File: src/rtl/clock_period_meter.sv
// Recovers the max value of a clock divider by timing the half-period of its output
// (sig_i) in clk_i cycles; reports lock when consecutive measurements agree.
module clock_period_meter #(
   parameter int BW = 8
) (
   input  logic          clk_i,
   input  logic          rst_i,
   input  logic          en_i,
   input  logic          sig_i,
   output logic [BW-1:0] max_val_o,
   output logic          valid_o,
   output logic          locked_o,
   output logic          timeout_o
);

   localparam logic [1:0]    ST_IDLE    = 2'd0;
   localparam logic [1:0]    ST_ARM     = 2'd1;
   localparam logic [1:0]    ST_MEASURE = 2'd2;
   localparam logic [BW:0]   CNT_ZERO   = '0;
   localparam logic [BW:0]   CNT_ONE    = {{BW{1'b0}}, 1'b1};
   localparam logic [BW:0]   CNT_MAX    = {1'b1, {BW{1'b0}}};
   localparam logic [BW-1:0] ONE_BW     = {{(BW-1){1'b0}}, 1'b1};

   logic          s1_q, s1_d, s2_q, s2_d, s3_q, s3_d;
   logic [1:0]    state_q, state_d;
   logic [BW:0]   cnt_q, cnt_d;
   logic [BW:0]   prev_h_q, prev_h_d;
   logic          prev_vld_q, prev_vld_d;
   logic [BW-1:0] max_q, max_d;
   logic          valid_q, valid_d;
   logic          locked_q, locked_d;
   logic          timeout_q, timeout_d;
   logic          sig_edge;

   // Synchroniser free-runs in every state so leaving IDLE never sees a stale edge.
   assign sig_edge = s2_q ^ s3_q;

   always_comb begin
      s1_d       = sig_i;
      s2_d       = s1_q;
      s3_d       = s2_q;
      state_d    = state_q;
      cnt_d      = cnt_q;
      prev_h_d   = prev_h_q;
      prev_vld_d = prev_vld_q;
      max_d      = max_q;
      valid_d    = 1'b0;
      locked_d   = locked_q;
      timeout_d  = 1'b0;

      if (!en_i) begin
         state_d    = ST_IDLE;
         cnt_d      = CNT_ZERO;
         locked_d   = 1'b0;
         prev_vld_d = 1'b0;
      end else begin
         case (state_q)
            ST_IDLE: begin
               state_d = ST_ARM;
               cnt_d   = CNT_ZERO;
            end
            ST_ARM: begin
               if (sig_edge) begin
                  state_d = ST_MEASURE;
                  cnt_d   = CNT_ONE;
               end
            end
            ST_MEASURE: begin
               // An edge on the terminal count is still a legal H = 2^BW measurement.
               if (sig_edge) begin
                  cnt_d      = CNT_ONE;
                  max_d      = cnt_q[BW-1:0] - ONE_BW;
                  valid_d    = 1'b1;
                  locked_d   = prev_vld_q && (prev_h_q == cnt_q);
                  prev_h_d   = cnt_q;
                  prev_vld_d = 1'b1;
               end else if (cnt_q == CNT_MAX) begin
                  state_d    = ST_ARM;
                  cnt_d      = CNT_ZERO;
                  timeout_d  = 1'b1;
                  locked_d   = 1'b0;
                  prev_vld_d = 1'b0;
               end else begin
                  cnt_d = cnt_q + CNT_ONE;
               end
            end
            default: begin
               state_d = ST_IDLE;
               cnt_d   = CNT_ZERO;
            end
         endcase
      end
   end

   always_ff @(posedge clk_i) begin
      if (rst_i) begin
         s1_q       <= 1'b0;
         s2_q       <= 1'b0;
         s3_q       <= 1'b0;
         state_q    <= ST_IDLE;
         cnt_q      <= CNT_ZERO;
         prev_h_q   <= CNT_ZERO;
         prev_vld_q <= 1'b0;
         max_q      <= '0;
         valid_q    <= 1'b0;
         locked_q   <= 1'b0;
         timeout_q  <= 1'b0;
      end else begin
         s1_q       <= s1_d;
         s2_q       <= s2_d;
         s3_q       <= s3_d;
         state_q    <= state_d;
         cnt_q      <= cnt_d;
         prev_h_q   <= prev_h_d;
         prev_vld_q <= prev_vld_d;
         max_q      <= max_d;
         valid_q    <= valid_d;
         locked_q   <= locked_d;
         timeout_q  <= timeout_d;
      end
   end

   assign max_val_o = max_q;
   assign valid_o   = valid_q;
   assign locked_o  = locked_q;
   assign timeout_o = timeout_q;

endmodule

File: config.mk
export PLATFORM = asap7
export DESIGN_NAME = clock_period_meter
export DESIGN_NICKNAME = d
export VERILOG_FILES = /design/src/rtl/clock_period_meter.sv
export SDC_FILE = /design/constraint.sdc
export NUM_CORES = 1
export LEC_CHECK = 0
export ABC_AREA = 1
export ABC_CLOCK_PERIOD_IN_PS = 615
export BUFFER_PORTS_ARGS = -buffer_cell BUFx3_ASAP7_75t_R
export CAP_MARGIN = 20
export CORE_MARGIN = 2
export CORE_UTILIZATION = 40
export CORNER = TC
export CTS_CLUSTER_SIZE = 12
export DETAILED_ROUTE_END_ITERATION = 12
export SYNTH_ARGS = -nofsm -noshare
export SYNTH_HDL_FRONTEND = slang
export SYNTH_SLANG_ARGS = --single-unit
File: constraint.sdc
# times in ps, capacitances in fF
create_clock -name clk_i -period 615 [get_ports clk_i]
set_input_delay 123 -clock clk_i [delete_from_list [all_inputs] [get_ports clk_i]]
set_output_delay 123 -clock clk_i [all_outputs]
set_load 2 [all_outputs]
Yosys cells after proc, flatten, opt, wreduce, memory -nomap -nowiden
Index checks and enable logic that the tools add are counted.
{"block": "totals", "regBits": 35, "inputBits": 4, "out_inout_bits": 11, "wordCells": 45}
{"block": "op_classes", "add_sub_neg": 2, "n_eq_ne": 7, "n_mux": 13, "bitwise": 3, "reduce_logical": 9}
{"operator": "9-bit two-way mux", "n": 3}
{"operator": "9-bit one-hot mux with 2 select lines", "n": 1}
{"operator": "9-bit by 1-bit adder with 9-bit output (second input constant)", "n": 1}
{"operator": "9-bit equality test", "n": 1}
{"operator": "9-bit equality test (second input constant)", "n": 1}
{"operator": "8-bit by 1-bit subtractor with 8-bit output (second input constant)", "n": 1}
{"operator": "2-bit two-way mux", "n": 3}
{"operator": "2-bit inequality test (second input constant)", "n": 3}
{"operator": "2-bit one-hot mux with 3 select lines", "n": 1}
{"operator": "3-bit AND reduction", "n": 2}
{"operator": "1-bit two-way mux", "n": 5}
{"operator": "4-bit OR reduction", "n": 1}
{"operator": "3-bit OR reduction", "n": 1}
{"operator": "2-bit by 1-bit equality test with 1-bit output (second input constant)", "n": 1}
{"operator": "2-bit equality test (second input constant)", "n": 1}
{"operator": "2-bit zero test", "n": 1}
{"operator": "1-bit inverter", "n": 2}
{"operator": "2-bit AND reduction", "n": 1}
{"operator": "2-bit nonzero test", "n": 1}
{"operator": "2-bit OR reduction", "n": 1}
{"operator": "1-bit logical AND", "n": 1}
{"operator": "1-bit bitwise XOR", "n": 1}

Depth between registers and ports, before layout
Gate-level depths: netlist of the first run.
{"block": "depth", "depth_word": 4, "depth_mapped": 9, "mapped_depth_nobuf": 8}

Worst setup path before layout of the first run
Ideal clock, no wire load.
{"block": "synth_timing", "path_type": "register -> register", "from": "register cnt_q[1]", "to": "register cnt_q[6]", "setup_time_ps": 20.9, "t_arrival_ps": 230.0, "required_ps": 594.1, "path_slack_ps": 364.1, "stages_incl_launch_ff": 8, "n_path_buf": 0, "synth_period_minus_slack_ps": 250.9, "cell_sequence": "DFFHQNx1 > NOR2x1 > NAND3x1 > NOR2x2 > NAND2x1 > NOR2x1 > XOR2x2 > NOR2x1"}
{"block": "synth_between", "elab_chain_cells": 4, "elab_cells_between_ends": 5, "cone_classes": "add/sub: 1; eq/ne: 1; mux: 3"}
{"element": "from (decl)", "line": "26", "rtl": "logic [BW:0] cnt_q, cnt_d;"}
{"element": "from (signal assigned)", "line": "113", "rtl": "cnt_q <= cnt_d;"}
{"element": "9-bit by 1-bit adder with 9-bit output / 9-bit equality test (equally long branches)", "line": "84, 77"}
{"element": "9-bit two-way mux *", "line": "77", "rtl": "end else if (cnt_q == CNT_MAX) begin"}
{"element": "9-bit two-way mux *", "line": "70", "rtl": "if (sig_edge) begin"}
{"element": "9-bit one-hot mux with 2 select lines *", "line": "57", "rtl": "case (state_q)"}
Mark *: on every way between the ends. The rest lies on a longest branch, timed or not.
A chain may end at the register's enable or synchronous reset.

Worst setup path in the final report of the first run
{"block": "layout_timing", "from": "register max_q[2], in the netlist max_val_o[2]", "to": "output max_val_o[2]"}
{"element": "from (decl)", "line": "29", "rtl": "logic [BW-1:0] max_q, max_d;"}
{"element": "from (signal assigned)", "line": "116", "rtl": "max_q <= max_d;"}
{"element": "to (decl)", "line": "10", "rtl": "output logic [BW-1:0] max_val_o,"}
No word-level cell between the ends.

==> impl_metrics.env, run 1 <==
export IMPL_status="completed"
export IMPL_rows=29
export IMPL_grt_overflow_total=0
export IMPL_synth_largest_area_cell="DFFHQNx1"
export IMPL_cts_htree_levels=2
export IMPL_period_share_pct=44.6
export IMPL_worstPathArrival_ps=151
export IMPL_regToRegEndpoint="cnt_q[6]"
export IMPL_slew_viol_final=0
export IMPL_worstMarginPinSlew_ps=85.0
export IMPL_grt_usage_pct=3.94
export IMPL_finalNetCount=223
export IMPL_post_drt_wl_per_cell_um=1.64
export IMPL_place_hpwl_um=356
export IMPL_leakagePower_nw=27.6
export IMPL_holdWs_ps=51.0
export IMPL_reg2reg_depth=7
export IMPL_first_pass_iters=2
export IMPL_post_cts_setup_buffer_count=0
export IMPL_hp_start="s1_q"
export IMPL_cp_end_kind="primary output"
export IMPL_fp_dieH_um=12.1
export IMPL_yosys_area_top_type_share_pct=38.7
export IMPL_cts_repair_resized=0
export IMPL_power_w=0.000114
export IMPL_cts_tree="built"
export IMPL_ctsRootBufferMaster="BUFx2"
export IMPL_finalNonFillerCells=278
export IMPL_final_antenna_net_count=0
export IMPL_gp_congestion=0.543
export IMPL_portBuffers=14
export IMPL_grt_use_m2_pct=9.30
export IMPL_min_to="s2_q"
export IMPL_drive_gt1_share_pct=31.4
export IMPL_required_ps=492
export IMPL_yosysWarnings=1
export IMPL_fillCellCount=341
export IMPL_skew_ps=4.65
export IMPL_cts_buffer_depth=2
export IMPL_grt_pass1_vias=1552
export IMPL_cts_made_buffers=5
export IMPL_ys_top_cells_by_area="DFFHQNx1 39%, NOR2x1 8.3%, AOI21x1 7.5%, OA21x2 5.8%, AO21x1 5.0%"
export IMPL_fmax_mhz=3650
export IMPL_finalSetupViolations=0
export IMPL_clkTransAtPathRegs_ps=33
export IMPL_synth_cell_area_um2=26.4
export IMPL_maxSlewHeadroom_pct=73.4
export IMPL_hold_violations=0
export IMPL_ios=15
export IMPL_critPathKind="flop to primary output"
export IMPL_die_width_um=12.1
export IMPL_r2r_slack_ps=345
export IMPL_grt_max_degree=18
export IMPL_synth_seq_cells=35
export IMPL_postCtsHoldBufs=0
export IMPL_rsz0062_at_grt="no"
export IMPL_drtIter0Drc=15
export IMPL_ys_flop_type="DFFHQNx1"
export IMPL_path_max_fanout=2
export IMPL_vias=1628
export IMPL_grt_pass1_wl_um=748
export IMPL_grtUsagem4_pct=1.66
export IMPL_drc=0
export IMPL_min_period_ps=274
export IMPL_start_kind="flop"
export IMPL_syn2layout_area_growth_pct=12.0
export IMPL_dp_cells=270
export IMPL_hold_path_class="flop to flop"
export IMPL_rr_startpoint="cnt_q[1]"
export IMPL_fp_dieArea_um2=147
export IMPL_cts_sinks=35
export IMPL_yosysSeqAreaShare_pct=38.7
export IMPL_ys_types=33
export IMPL_setup_tns_ps=0
export IMPL_synthCells=202
export IMPL_p_per_area_nw_per_um2=3850
export IMPL_clk_latency_ps=52
export IMPL_holdPathStages=1
export IMPL_wirelength_um=457
export IMPL_maxCapViolations=0
export IMPL_seq_area_um2=10.2
export IMPL_viasPerCell=5.86
export IMPL_multi_input_area_um2=14.2
export IMPL_synthesis_nets=206
export IMPL_syn_area_per_cell_um2=0.131
export IMPL_start_util_pct=41.9
export IMPL_use_m3_pct=7.27
export IMPL_diodes=0
export IMPL_ys_async_sr_fraction_pct=0
export IMPL_ir_worst_vdd_mv=0.979
export IMPL_core_area_um2=63.0
export IMPL_busiest_layer="M2"
-- critical path, stage by stage, from the launching register on --
cell	delay [ps]
DFFHQNx1	64
INVx1	14
BUFx3	20
-- registers in the layout, indices dropped and copies added (netlist names) --
register / flops
cnt_q: 9
locked_o: 1
max_val_o: 8
prev_h_q: 9
prev_vld_q: 1
s1_q: 1
s2_q: 1
s3_q: 1
state_q: 2
timeout_o: 1
valid_o: 1
-- cells in the mapped netlist, types with 4 or more instances --
cell and n:
INVx1 26, XOR2x2 7, DFFHQNx1 35, INVx2 6
OAI21x1 4, NOR2x2 4, NAND3x1 5, AND2x2 7
NAND2x1 8, OA21x2 15, AO21x1 15, NOR2x1 25
AOI21x1 17
-- per-stage QoR --
step | area [µm²] | setup WS [ps] | util, %
global route | 29.6 | 333 | 46.9
finish | 29.6 | 341 | 46.9
global placement | 28.9 | 337 | 45.9
floorplan | 26.4 | 364 | -
detailed placement | 28.9 | 332 | 45.9
CTS | 29.6 | 339 | 46.9
-- power by group --
part	total, W	internal, W	switching [W]
Clock	0.0000383	0.0000158	0.0000225
Combinational	0.00000775	0.00000292	0.00000482
Sequential	0.0000678	0.0000673	0.000000469
Total	0.000114	0.0000860	0.0000278
-- cell usage in the layout, fill, tap and decap left out, drive strengths merged --
cell type  instances
AND2               8
AND3               3
AND4               2
AND5               1
AO21              15
AO22               1
AOI21             17
AOI211             1
AOI22              1
BUF               22
DFFHQN            35
INV               33
NAND2              9
NAND3              5
NOR2              29
NOR3               3
OA21              15
OA211              1
OAI21              4
OR3                3
OR4                2
XNOR2              3
XOR2               7
-- how the worst max path moves through the flow --
stage                       from            to  slack, ps  cells past startpoint
floorplan               cnt_q[1]      cnt_q[6]        364                      7
global placement           rst_i    prev_vld_q        337                      5
detailed placement         rst_i    prev_vld_q        332                      5
CTS                 max_val_o[2]  max_val_o[2]        339                      2
global route        max_val_o[2]  max_val_o[2]        333                      2
finish              max_val_o[2]  max_val_o[2]        341                      2
-- per-layer routing --
metal  part of all wire [%]  wire length (µm)
M7                        0                 0
M6                        0                 0
M5                      1.5                 7
M4                      5.9                27
M3                       45               207
M2                       47               214
-- cell type report --
type | instances | share of cell area (%)
clock buffers | 8 | 2.27
inverters | 33 | 5.28
multi-input cells | 130 | 48.1
flip-flops and latches | 35 | 34.5
well taps | 58 | 5.72
repair buffers | 14 | 4.14
-- cells by family (layout without fill, tap and decap cells) --
group | count (synthesis) | count (layout) | synth area share [%]
buffers and inverters | 37 | 55 | 7.46
DFF | 35 | 35 | 38.7
xor gates and xnor gates | 10 | 10 | 6.13
and+or+nand+nor | 65 | 65 | 25.5
AOI/OAI and AO/OA | 55 | 55 | 22.2
(Power assumes the default switching activity.)
==> inputs of run 2 (changes only) <==
--- a/config.mk
+++ b/config.mk
@@ -5,8 +5,8 @@
 export SDC_FILE = /design/constraint.sdc
 export NUM_CORES = 1
 export LEC_CHECK = 0
-export ABC_AREA = 1
-export ABC_CLOCK_PERIOD_IN_PS = 615
+export ABC_AREA = 0
+export ABC_CLOCK_PERIOD_IN_PS = 275
 export BUFFER_PORTS_ARGS = -buffer_cell BUFx3_ASAP7_75t_R
 export CAP_MARGIN = 20
 export CORE_MARGIN = 2
==> constraint.sdc (replaced) <==
# times in ps, capacitances in fF
create_clock -name clk_i -period 275 [get_ports clk_i]
set_input_delay 55 -clock clk_i [delete_from_list [all_inputs] [get_ports clk_i]]
set_output_delay 55 -clock clk_i [all_outputs]
set_load 2 [all_outputs]
==> run 2 against run 1 <==
Sequential share of layout area grew 0.96 points. First-iteration DRC count increased to 3.7 times the previous value. Highest routed layer unchanged. Setup slack worse by 330 ps. Non-clock buffer count is 18 higher. Power rose by 110%. Critical endpoint is now cnt_q[6]. Synthesized area fell by 5.2%. Critical path depth rose by 3. Cell count is 1.8% lower. Wire length decreased by 2.4%. Register-to-register slack got worse by 340 ps. Clock power rose by 78%. Worst hold slack got worse by 34 ps.
==> impl_metrics.env, run 2 <==
export IMPL_status="completed"
export IMPL_use_m3_pct=7.60
export IMPL_holdPathStages=2
export IMPL_fp_dieArea_um2=142
export IMPL_dp_cells=267
export IMPL_drive_gt1_share_pct=42.4
export IMPL_slowest_stage="DFFHQNx1"
export IMPL_clk_latency_ps=51
export IMPL_synthAdderAreaFrac_pct=0
export IMPL_die_width_um=11.9
export IMPL_fp_dieH_um=11.9
export IMPL_leakagePower_nw=30.8
export IMPL_diodes=0
export IMPL_ys_top_cells_by_area="DFFHQNx1 41%, OA211x2 6.5%, INVx1 5.1%, AND3x1 4.9%, XNOR2x2 4.5%"
export IMPL_synthCells=192
export IMPL_synth_comb_area_leader="simple AND/OR/NAND/NOR gates"
export IMPL_placed_area_um2=28.3
export IMPL_grt_pass1_vias=1538
export IMPL_regToRegEndpoint="cnt_q[6]"
export IMPL_switching_share_pct=23.5
export IMPL_worstMarginPinSlew_ps=69.5
export IMPL_grt_max_degree=22
export IMPL_gp_congestion=0.529
export IMPL_yosys_area_top_type_share_pct=40.8
export IMPL_drtIter0Drc=55
export IMPL_ys_types=27
export IMPL_fmax_mhz=3720
export IMPL_combinationalPowerShare_pct=6.8
export IMPL_cts_tree="built"
export IMPL_syn2layout_area_growth_pct=15.0
export IMPL_wirelength_um=446
export IMPL_portBuffers=14
export IMPL_synth_simple_area_share_pct=24.2
export IMPL_fillCellCount=302
export IMPL_viasPerCell=5.95
export IMPL_hold_path_class="input pin to flop"
export IMPL_drc=0
export IMPL_ctsRootBufferMaster="BUFx2"
export IMPL_synth_largest_area_cell="DFFHQNx1"
export IMPL_path_max_fanout=8
export IMPL_cp_end_kind="flop"
export IMPL_cts_repair_resized=0
export IMPL_p_per_area_nw_per_um2=8230
export IMPL_min_to="s1_q"
export IMPL_cts_made_buffers=5
export IMPL_worstPathArrival_ps=316
export IMPL_final_common_cell="DFFHQNx1"
export IMPL_grt_overflow_total=0
export IMPL_grt_use_m2_pct=9.71
export IMPL_maxCapViolations=0
export IMPL_slew_viol_final=0
export IMPL_place_ws_ps=13.0
export IMPL_clkTransAtPathRegs_ps=30
export IMPL_core_area_um2=59.2
export IMPL_synth_compound_area_share_pct=16.9
export IMPL_required_ps=323
export IMPL_maxSlewHeadroom_pct=78.3
export IMPL_busiest_layer="M2"
export IMPL_grt_pass1_wl_um=738
export IMPL_crit_path_cell_trace="AND4x2 > AND4x2 > NOR3x1 > OA211x2 > OA211x2"
export IMPL_p_seq_share_pct=64.4
export IMPL_critPathKind="flop to flop"
export IMPL_reg2reg_depth=5
export IMPL_yosysMostFrequentCell="DFFHQNx1"
export IMPL_period_share_pct=97.7
export IMPL_synth_cell_area_um2=25.0
export IMPL_first_pass_iters=2
export IMPL_ys_async_sr_fraction_pct=0
export IMPL_p_sw_w=0.0000557
export IMPL_skew_ps=4.35
export IMPL_fin_ws_ps=6.43
export IMPL_ios=15
export IMPL_rsz0062_at_grt="no"
export IMPL_min_period_ps=269
export IMPL_cts_sinks=35
export IMPL_yosysSeqAreaShare_pct=40.8
export IMPL_start_util_pct=42.2
export IMPL_grtUsagem4_pct=1.69
export IMPL_synthesis_nets=196
export IMPL_finalSetupViolations=0
export IMPL_final_antenna_net_count=0
export IMPL_holdWs_ps=17.5
export IMPL_rows=28
export IMPL_final_area_um2=28.8
export IMPL_ir_worst_vdd_mv=1.80
export IMPL_ys_flop_type="DFFHQNx1"
export IMPL_p_clk_share_pct=28.8
export IMPL_r2r_slack_ps=6
export IMPL_vias=1623
export IMPL_post_cts_setup_buffer_count=0
export IMPL_hp_start="sig_i"
export IMPL_start_kind="flop"
export IMPL_finalNetCount=222
export IMPL_synth_common_cells="35 x DFFHQNx1, 29 x INVx1, 14 x AND3x1, 14 x OA211x2, 11 x NAND2x1"
export IMPL_power_w=0.000237
export IMPL_synth_xor_area_share_pct=8.34
export IMPL_finalNonFillerCells=273
export IMPL_syn_area_per_cell_um2=0.130
export IMPL_post_drt_wl_per_cell_um=1.63
export IMPL_cts_htree_levels=2
export IMPL_power_internal_w=0.000181
export IMPL_synth_seq_cells=35
export IMPL_final_cell_mix="35 x DFFHQNx1, 31 x BUFx3, 29 x INVx1, 14 x AND3x1, 14 x OA211x2"
export IMPL_max_stage_delay_ps=73
export IMPL_place_hpwl_um=347
export IMPL_yosysWarnings=1
export IMPL_grt_usage_pct=4.08
export IMPL_rr_startpoint="cnt_q[2]"
export IMPL_hold_violations=0
export IMPL_postCtsHoldBufs=0
export IMPL_cts_buffer_depth=2
## run 2: per-stage QoR
| step | TNS (ps) | util [%] |
|---|---|---|
| 3_3_place_gp | 0 | 47.9 |
| 5_1_grt | 0 | 48.6 |
| 4_1_cts | 0 | 48.6 |
| 3_5_place_dp | 0 | 47.9 |
| 6_report | 0 | 48.6 |
| 2_1_floorplan | -1.18 | - |
## run 2: per-layer routing
layer	up-vias	share of wire, %	wire length, µm
M2	858	44	197
M4	14	7.2	32
M5	0	1.1	5
M1	686	-	-
M7	-	0	0
M3	65	47	211
M6	0	0	0
## run 2: layout make-up
type	instances	area, µm²	area share [%]
clock buffers	6	0.437	1.52
inverters	29	1.27	4.41
multi-input cells	115	12.4	43.0
flip-flops and latches	35	10.2	35.5
well taps	56	1.63	5.68
repair buffers	32	2.86	9.93
## run 2: worst max-delay path by stage
stage	startpoint	end	slack [ps]
6_report	cnt_q[2]	cnt_q[6]	6
5_1_grt	cnt_q[2]	cnt_q[6]	0.8
4_1_cts	cnt_q[2]	cnt_q[6]	8
3_5_place_dp	cnt_q[2]	cnt_q[6]	13
3_3_place_gp	cnt_q[2]	cnt_q[6]	16
2_1_floorplan	cnt_q[0]	cnt_q[6]	-1
## run 2: logic make-up (layout without fill, tap and decap cells)
logic type             count (synthesis)  after routing
AO/OA/AOI/OAI                         36             36
flip-flops                            35             35
AND/OR/NAND/NOR                       66             66
XOR/XNOR                              13             13
buffers and inverters                 42             67
## run 2: critical path, delay by kind of cell, from the launching register on
family / cells / cell delay [ps]
AO/OA/AOI/OAI: 2 / 86
flip-flops: 1 / 73
AND/OR/NAND/NOR: 3 / 106
## run 2: power groups by stage
stage	clock network, W	registers (W)	logic, W
after floorplan	0	0.000159	0.0000121
after global placement	0	0.000159	0.0000159
after global routing	0.0000745	0.000152	0.0000169
final	0.0000683	0.000152	0.0000160
after CTS	0.0000697	0.000152	0.0000161
after detailed placement	0	0.000159	0.0000160
==> inputs of run 3 (changes only) <==
--- a/config.mk
+++ b/config.mk
@@ -14,6 +14,7 @@
 export CORNER = TC
 export CTS_CLUSTER_SIZE = 12
 export DETAILED_ROUTE_END_ITERATION = 12
+export REMOVE_ABC_BUFFERS = 1
 export SYNTH_ARGS = -nofsm -noshare
 export SYNTH_HDL_FRONTEND = slang
 export SYNTH_SLANG_ARGS = --single-unit
==> run 3 against run 2 <==
Power up 11%. Die area unchanged. Global-route usage up 0.098 points. Sequential share of layout area down 0.39 points. Final area up 1.1%. Core utilization up 0.54 points. Critical path type unchanged.
==> impl_metrics.env, run 3 (same netlist as run 2, synthesis figures left out) <==
export IMPL_fp_dieArea_um2=142
export IMPL_cts_repair_resized=0
export IMPL_worstPathArrival_ps=312
export IMPL_maxCapViolations=0
export IMPL_place_hpwl_um=352
export IMPL_rsz0062_at_grt="no"
export IMPL_power_internal_w=0.000200
export IMPL_post_cts_setup_buffer_count=0
export IMPL_vias=1643
export IMPL_final_area_um2=29.1
export IMPL_final_cell_mix="35 x DFFHQNx1, 31 x BUFx3, 29 x INVx1, 14 x AND3x1, 14 x OA211x2"
export IMPL_rows=28
export IMPL_start_kind="flop"
export IMPL_r2r_slack_ps=7
export IMPL_grt_pass1_vias=1572
export IMPL_postCtsHoldBufs=0
export IMPL_cts_buffer_depth=2
export IMPL_post_drt_wl_per_cell_um=1.67
export IMPL_drive_gt1_share_pct=42.9
export IMPL_power_w=0.000263
export IMPL_portBuffers=14
export IMPL_min_period_ps=268
export IMPL_p_seq_share_pct=57.7
export IMPL_ir_worst_vdd_mv=2.69
export IMPL_ios=15
export IMPL_ctsRootBufferMaster="BUFx2"
export IMPL_multi_input_area_um2=12.4
export IMPL_finalNonFillerCells=275
export IMPL_p_clk_share_pct=36.2
export IMPL_hold_violations=0
export IMPL_finalNetCount=222
export IMPL_cp_end_kind="flop"
export IMPL_placed_area_um2=28.3
export IMPL_grt_usage_pct=4.18
export IMPL_period_share_pct=97.4
export IMPL_status="completed"
export IMPL_fin_util_pct=49.1
export IMPL_switching_share_pct=24.0
export IMPL_cts_sinks=35
export IMPL_cts_tree="built"
export IMPL_hold_path_class="input pin to flop"
export IMPL_skew_ps=5.18
export IMPL_finalSetupViolations=0
export IMPL_grt_pass1_wl_um=747
export IMPL_final_antenna_net_count=0
export IMPL_crit_path_cell_trace="BUFx3 > OR2x2 > OR4x1 > OR3x1 > XNOR2x2 > AND2x2"
export IMPL_grt_overflow_total=0
export IMPL_syn2layout_area_growth_pct=16.3
export IMPL_viasPerCell=5.97
export IMPL_first_pass_iters=4
export IMPL_cts_made_buffers=5
export IMPL_path_max_fanout=8
export IMPL_gp_congestion=0.543
export IMPL_p_per_area_nw_per_um2=9050
export IMPL_cts_htree_levels=2
export IMPL_fmax_mhz=3730
export IMPL_slowest_stage="DFFHQNx1"
export IMPL_wirelength_um=460
export IMPL_grt_max_degree=19
export IMPL_core_area_um2=59.2
export IMPL_start_util_pct=42.2
export IMPL_maxSlewHeadroom_pct=73.0
export IMPL_combinationalPowerShare_pct=6.1
export IMPL_seq_area_um2=10.2
export IMPL_leakagePower_nw=31.3
export IMPL_slew_viol_final=0
export IMPL_clk_latency_ps=54
export IMPL_drc=0
export IMPL_die_width_um=11.9
export IMPL_drtIter0Drc=42
export IMPL_holdWs_ps=11.3
export IMPL_max_stage_delay_ps=62
export IMPL_dp_cells=267
export IMPL_fillCellCount=307
export IMPL_required_ps=319
export IMPL_diodes=0
export IMPL_fp_dieH_um=11.9
export IMPL_worstMarginPinSlew_ps=86.5
export IMPL_p_sw_w=0.0000631
export IMPL_clkTransAtPathRegs_ps=33
export IMPL_final_common_cell="DFFHQNx1"
export IMPL_critPathKind="flop to flop"
run 3: path summary, 6_finish.rpt:
| path | startpoint | depth (start not counted) | endpoint |
|---|---|---|---|
| max | cnt_q[0] | 6 | cnt_q[8] |
| min | rst_i | 2 | max_val_o[0] |
| max reg2reg | cnt_q[0] | 6 | cnt_q[8] |
| min reg2reg | s1_q | 1 | s2_q |
run 3: per-layer routing:
metal	GRT usage (%)	routed length (µm)	up-vias
M7	0	0	-
M6	0	0	0
M5	1.09	8	0
M4	1.81	37	10
M3	8.41	224	80
M2	8.90	189	865
M1	-	-	688
run 3: worst max-delay path, delay by kind of cell (launching register included):
family / cells / cell delay, ps
flops: 1 / 62
xor+xnor: 1 / 31
simple gates: 4 / 133
buf+inv: 1 / 32
run 3: final cells by class:
| type | instances | share of cell area (%) |
|---|---|---|
| inverters | 29 | 4.36 |
| repair buffers | 32 | 9.82 |
| clock buffers | 7 | 2.36 |
| clock inverters | 1 | 0.251 |
| well taps | 56 | 5.61 |
| flip-flops and latches | 35 | 35.1 |
| multi-input cells | 115 | 42.5 |
run 3: power by group through the flow:
stage | clock (W) | sequential, W | combinational [W]
floorplan | 0 | 0.000159 | 0.0000101
global placement | 0 | 0.000159 | 0.0000159
detailed placement | 0 | 0.000159 | 0.0000161
CTS | 0.0000967 | 0.000152 | 0.0000161
global route | 0.000101 | 0.000152 | 0.0000169
finish | 0.0000953 | 0.000152 | 0.0000161
run 3: per-stage QoR:
stage | worst slack [ps] | TNS [ps]
final | 7.02 | 0
after global routing | 4.89 | 0
after CTS | 8.04 | 0
after detailed placement | 10.1 | 0
after global placement | 11.7 | 0
after floorplan | -11.5 | -11.5
